File: config.mk
export PLATFORM = ihp-sg13g2
export DESIGN_NAME = decode_stage
export DESIGN_NICKNAME = d
export VERILOG_FILES = /design/src/rtl/decode_stage.sv
export SDC_FILE = /design/constraint.sdc
export NUM_CORES = 2
export LEC_CHECK = 0
export BUFFER_PORTS_ARGS = -buffer_cell sg13g2_buf_1
export CAP_MARGIN = 30
export CORE_MARGIN = 20
export CORE_UTILIZATION = 56
export CTS_BUF_LIST = sg13g2_buf_2 sg13g2_buf_4 sg13g2_buf_8
export DETAILED_ROUTE_END_ITERATION = 8
export PLACE_DENSITY = 0.76
export SYNTH_ARGS = -nofsm -noshare
export SYNTH_HDL_FRONTEND = slang
export SYNTH_SLANG_ARGS = --single-unit
export TNS_END_PERCENT = 30
File: constraint.sdc
create_clock -name clk -period 34.5 [get_ports clk]
set_input_delay 10.35 -clock clk [delete_from_list [all_inputs] [get_ports clk]]
set_output_delay 10.35 -clock clk [all_outputs]
set_load 0.02 [all_outputs]
File: src/rtl/decode_stage.sv
// Decode/register-read stage ahead of the ALU: splits RV32 instructions into ALU fields,
// reads operands from a 32x32 register file and stalls on pending destination registers.
module decode_stage #(
    parameter bit BYPASS = 1'b1
) (
    input  logic        clk,
    input  logic        rst,
    input  logic        instr_valid,
    input  logic [31:0] instr,
    output logic        instr_ready,
    input  logic        wb_en,
    input  logic [4:0]  wb_addr,
    input  logic [31:0] wb_data,
    output logic        ex_valid,
    input  logic        ex_ready,
    output logic [6:0]  opcode,
    output logic [6:0]  funct7,
    output logic [2:0]  funct3,
    output logic [11:0] imm,
    output logic [31:0] rs1_val,
    output logic [31:0] rs2_val,
    output logic [4:0]  rd_addr,
    output logic        illegal
);

    logic [31:0] rf [32];
    logic [31:0] pending;
    logic [31:0] pending_nxt;

    logic [6:0]  op;
    logic [4:0]  rs1, rs2, rd;
    logic [2:0]  f3;
    logic        is_r, is_i, is_u, legal, shift_imm;
    logic [31:0] use_mask, clr_mask;
    logic        hazard, accept;
    logic [31:0] rs1_fwd, rs2_fwd;
    logic [6:0]  d_funct7;
    logic [11:0] d_imm;
    logic [31:0] d_rs1, d_rs2;

    assign op  = instr[6:0];
    assign rd  = instr[11:7];
    assign f3  = instr[14:12];
    assign rs1 = instr[19:15];
    assign rs2 = instr[24:20];

    assign is_r      = (op == 7'b0110011);
    assign is_i      = (op == 7'b0010011);
    assign is_u      = (op == 7'b0110111) || (op == 7'b0010111);
    assign legal     = is_r || is_i || is_u;
    assign shift_imm = is_i && ((f3 == 3'b001) || (f3 == 3'b101));

    // Only registers the instruction actually uses can stall it; x0 never does.
    always_comb begin
        use_mask = '0;
        if (is_r || is_i) use_mask[rs1] = 1'b1;
        if (is_r)         use_mask[rs2] = 1'b1;
        if (legal)        use_mask[rd]  = 1'b1;
        use_mask[0] = 1'b0;
    end

    always_comb begin
        clr_mask = '0;
        if (BYPASS && wb_en) clr_mask[wb_addr] = 1'b1;
    end

    assign hazard      = |(use_mask & pending & ~clr_mask);
    assign instr_ready = !rst && (!ex_valid || ex_ready) && !hazard;
    assign accept      = instr_valid && instr_ready;

    assign rs1_fwd = (rs1 == 5'd0) ? '0 :
                     (BYPASS && wb_en && (wb_addr == rs1)) ? wb_data : rf[rs1];
    assign rs2_fwd = (rs2 == 5'd0) ? '0 :
                     (BYPASS && wb_en && (wb_addr == rs2)) ? wb_data : rf[rs2];

    // Illegal opcodes keep R-type field slicing but carry no operands.
    assign d_funct7 = (is_r || shift_imm || !legal) ? instr[31:25] : '0;
    assign d_imm    = shift_imm       ? {7'b0, instr[24:20]} :
                      (is_i || is_u)  ? instr[31:20] : '0;
    assign d_rs1    = (is_r || is_i) ? rs1_fwd : '0;
    assign d_rs2    = is_r ? rs2_fwd : '0;

    // Set after clear so an issue to the register being written back stays pending.
    always_comb begin
        pending_nxt = pending;
        if (wb_en) pending_nxt[wb_addr] = 1'b0;
        if (accept && legal && (rd != 5'd0)) pending_nxt[rd] = 1'b1;
    end

    always_ff @(posedge clk or posedge rst) begin
        if (rst) begin
            for (int unsigned i = 0; i < 32; i++) rf[i] <= '0;
            pending <= '0;
        end else begin
            if (wb_en && (wb_addr != 5'd0)) rf[wb_addr] <= wb_data;
            pending <= pending_nxt;
        end
    end

    always_ff @(posedge clk or posedge rst) begin
        if (rst) begin
            ex_valid <= 1'b0;
            opcode   <= '0;
            funct7   <= '0;
            funct3   <= '0;
            imm      <= '0;
            rs1_val  <= '0;
            rs2_val  <= '0;
            rd_addr  <= '0;
            illegal  <= 1'b0;
        end else if (accept) begin
            ex_valid <= 1'b1;
            opcode   <= op;
            funct7   <= d_funct7;
            funct3   <= f3;
            imm      <= d_imm;
            rs1_val  <= d_rs1;
            rs2_val  <= d_rs2;
            rd_addr  <= rd;
            illegal  <= !legal;
        end else if (ex_ready) begin
            ex_valid <= 1'b0;
        end
    end

endmodule

# Word-level counts from Yosys, hierarchy flattened
# Index checks and enable logic that the tools add are counted.
classes:
  bitwise: 11
  n_mux: 34
  eq_ne: 8
  magnitude_cmp: 12
  reduce_logical: 32
op_table:
  columns: ["op", "n"]
  rows:
  - ["$bwmux W1024", 1]
  - ["$mux W32", 17]
  - ["$bmux W32 S5", 2]
  - ["$demux W32 S5", 1]
  - ["$and A32 B32 Y32", 3]
  - ["$or A32 B32 Y32", 3]
  - ["$not A32 Y32", 2]
  - ["$reduce_or A32 Y1", 1]
  - ["$lt A5 B6 Y1 const B", 4]
  - ["$mux W12", 2]
  - ["$demux W1 S5", 4]
  - ["$ge A5 B1 Y1 const B", 4]
  - ["$ge A6 B6 Y1 const B", 3]
  - ["$not A5 Y6", 3]
  - ["$eq A7 B5 Y1 const B", 2]
  - ["$eq A7 B6 Y1 const B", 2]
  - ["$logic_and A1 B1 Y1", 14]
  - ["$eq A5 B5 Y1", 2]
  - ["$logic_not A5 Y1", 2]
  - ["$reduce_bool A5 Y1", 2]
  - ["$logic_or A1 B1 Y1", 8]
  - ["$mux W7", 1]
  - ["$lt A6 B1 Y1 const B", 1]
  - ["$mux W1", 6]
  - ["other kinds (4)", 7]
totals:
  reg_bits: 1156
  in_bits: 74

# Logic depth before layout (Yosys ltp)
depth:
  word_depth: 18
  depth_mapped: 16
  mapped_depth_nobuf: 9

# Least setup slack after synthesis
# OpenSTA, ideal clock, no wires.
synth_timing:
  path_kind: "input port to output port"
  startpoint: "input wb_addr[0]"
  endpoint: "output instr_ready"
  t_arrival_ns: 11.663
  t_required_ns: 24.150
  n_path_buf: 5
  cell_stages: 13
  path_slack_ns: 12.487
  path_cell_list: "buf_8 -> buf_16 -> nand2b_2 -> nor3_2 -> buf_8 -> nand3b_1 -> a21oi_1 -> nor4_2 -> and4_1 -> buf_4 -> a21o_2 -> buf_8 -> and2_1"
synth_between:
  elab_chain_cells: 10
  elab_cells_between_ends: 11
synth_lines:
  columns: ["element", "line_no", "text"]
  rows:
  - ["from (decl)", "12", "input logic [4:0] wb_addr,"]
  - ["$lt A5 B6 Y1 (not written as such) or $ge A5 B1 Y1 (tied branches)", "64", "if (BYPASS && wb_en) clr_mask[wb_addr] = 1'b1;"]
  - ["$logic_and A1 B1 Y1 (not written as such)", "64", null]
  - ["$mux W1 (not written as such)", "64", null]
  - ["$demux W1 S5 *", "64", null]
  - ["$mux W32 *", "64", null]
  - ["$not A32 Y32 *", "67", "assign hazard = |(use_mask & pending & ~clr_mask);"]
  - ["$and A32 B32 Y32 *", "67", null]
  - ["$reduce_or A32 Y1 *", "67", null]
  - ["$logic_not A1 Y1 *", "68", "assign instr_ready = !rst && (!ex_valid || ex_ready) && !hazard;"]
  - ["$logic_and A1 B1 Y1 *", "68", null]
  - ["to (decl)", "10", "output logic instr_ready,"]
# Every way passes the cells marked *; elsewhere a longest branch is shown, timed or not.

# Worst setup path after layout
layout_timing:
  startpoint: "input wb_addr[4]"
  endpoint: "output instr_ready"
# The elaborated chain is that of the path after synthesis.

==> reports/metrics.yaml <==
grt_usage_pct: 14.56
clkPwrFrac_pct: 23.3
yosys-top-cells-area: "dfrbpq_1 51%, mux2_1 18%, mux4_1 16%, buf_1 2.5%, a22oi_1 2.4%"
yosysWarnings: 1
worstSetupPathType: "input port to primary output"
tapCellCount: 0
synth_nets: 4370
synth_seq_area_share_pct: 51.09
max-slew-margin-rel_pct: 53.50
via_per_inst: 8.538
cts_inserted_buffers: 190
overflow: 0
fin_worst_skew_ps: 21.89
rsz0062_at_grt: "no"
synth-main-ff-cell: "dfrbpq_1"
startpoint_type: "input port"
insertion_delay_ps: 480
fin_crit_sh_pct: 67.56
fin_util_pct: 60.05
antennaDiodeCount: 0
wl_um: 266200
drt_first_pass_iters: 5
netlist_instances: 4296
combPwrFrac_pct: 12.6
fin_nets: 4981
gp_congestion: 0.5618
area_delta_synth_final_pct: 6.220
min_path_type: "register to register"
r2r_end: "rs2_val[10]"
synth_area_um2: 107700
cp.arrival_ps: 12960
dpl-instance-area_um2: 109600
required_ps: 24150
synth_seq_cells: 1123
drtAntennaViolNets: 0
internal_power_mw: 2.745
post_cts_resized: 0
dp_hpwl_um: 197600
synthTopCellsByCount: "1123 x dfrbpq_1, 1076 x mux2_1, 448 x mux4_1, 376 x buf_1, 234 x a22oi_1"
die_w_um: 478.5
grt_pass1_wl_um: 377000
swShare_pct: 18.82
num_vias: 42020
wire_per_inst_um: 54.10
hold_violations: 0
ioPinCount: 175
grt_pass1_vias: 42230
yosysMostFrequentCell: "dfrbpq_1"
run_status: "finished, violations left"
cts.clk_slew.worst_paths_ps: 30
fmax_mhz: 42.90
startpoint: "wb_addr[4]"
grt_antenna_before_repair: 0
row_count: 115
layoutNonFillerInstCount: 4921
cts_tree: "done"
power.static_leakage_nw: 5588
post-cts-setup-buffers: 0
powerDensity_nw_per_um2: 29.61
crit_path_max_fanout: 8
cts_max_level: 5
place_inst: 4715
fin_crit_ps: 23310
maxSlewViolCount: 0
synthDominantCellAreaShare_pct: 51.09
grt_max_degree: 17
fin_setup_tns_ps: 0
fin_total_pwr_mw: 3.388
vdd_drop_max_mv: 0.7601
r2r-start: "pending[21]"
setup_viol_count_final: 0
worst-r2r-setup-slack_ps: 31850
worstMarginPinSlew_ps: 1166
drt_iter0_markers: 3285
violations: "max-fanout violations"
fin_area_um2: 114400
die-area_um2: 229000
drc: 0
drive_gt1_share_pct: 4.816
cts_num_sinks: 1123
die_y_um: 478.5
avgSynthCellArea_um2: 25.07
ctsHoldBuffers: 0
pwr-share-seq_pct: 64.1
ff2ff_path_depth: 12
root_buffer: "buf_8"
drv_fanout: 1
core_area_um2: 190500
start_util_pct: 56.53
crit_end: "instr_ready"
max_cap_violations: 0
portBuffers: 174
ys_types: 38
critPathCaptureType: "primary output"
cts_max_path_buffers: 4
p_sw_mw: 0.6375
yosysTopAreaCell: "dfrbpq_1"
## area by class of cell
class                   count  area (µm²)
fillers                  8733       76110
flip-flops and latches   1123       55010
multi-input cells        2597       47360
repair buffers            982        7127
clock buffers             204        4812
inverters                  13       70.76
clock inverters             2       10.89
## kinds of logic after synthesis
group | Yosys count | synth area share, %
xor gates and xnor gates | 10 | 0.1348
muxes | 1524 | 33.98
buffers and inverters | 576 | 4.942
DFF | 1123 | 51.09
and+or+nand+nor | 453 | 4.052
AOI/OAI and AO/OA | 610 | 5.805
## flip-flops by register name (all words and copies together), names as in the netlist, 3 cells and up
name and cells:
rd_addr 5, funct7 7, rs1_val 32, rf 992
rs2_val 32, opcode 7, pending 31, imm 12
funct3 3
## critical path: stages
cell     delay [ps]
buf_1            70
buf_1           190
nor2_2          190
nand4_1         970
nand2_1         230
a21oi_1         100
nor4_1          160
and4_1          250
a21o_2          200
and2_1          110
buf_1           140
## routing by layer
metal	up-vias	global-route usage (%)	wire, µm
Metal5	-	0.07067	679
Metal4	68	1.409	18420
Metal3	1992	23.80	121500
Metal1	19020	-	-
Metal2	20940	34.01	125600
## cells in the final DEF (no fill, tap or decap), types with 32 or more instances in the layout
cell type  instances
nand2b_1          66
o21ai_1          221
buf_1            982
dfrbpq_1        1123
nor2_1            68
a22oi_1          234
nor4_1            35
mux4_1           448
a21oi_1           89
nand4_1           69
nand2_1           61
buf_8            204
nand3_1           50
a21o_1            32
a221oi_1          33
mux2_1          1076
## how the worst min path moves through the flow
stage / startpoint / end / slack (ps) / cells after the start
2_1_floorplan: pending[12] / pending[12] / 260 / 2
3_3_place_gp: funct7[1] / funct7[1] / 280 / 2
3_5_place_dp: funct7[2] / funct7[2] / 280 / 2
4_1_cts: funct7[2] / funct7[2] / 290 / 2
5_1_grt: funct7[3] / funct7[3] / 300 / 2
6_report: rs1_val[8] / rs1_val[8] / 290 / 2
## power groups by stage
| stage | registers (mW) | logic, mW | clock network (mW) |
|---|---|---|---|
| floorplan | 2.28 | 0.331 | 0 |
| global placement | 2.18 | 0.412 | 0 |
| detailed placement | 2.18 | 0.417 | 0 |
| CTS | 2.17 | 0.421 | 0.773 |
| global route | 2.19 | 0.451 | 0.820 |
| finish | 2.17 | 0.426 | 0.788 |
## stage by stage
stage	hold slack [ps]	worst slack, ps
2_1_floorplan	264.7	5148
3_3_place_gp	277.6	11440
3_5_place_dp	282.5	11340
4_1_cts	291.3	11330
5_1_grt	303.2	11160
6_report	288.7	11190
(Power assumes the default switching activity.)
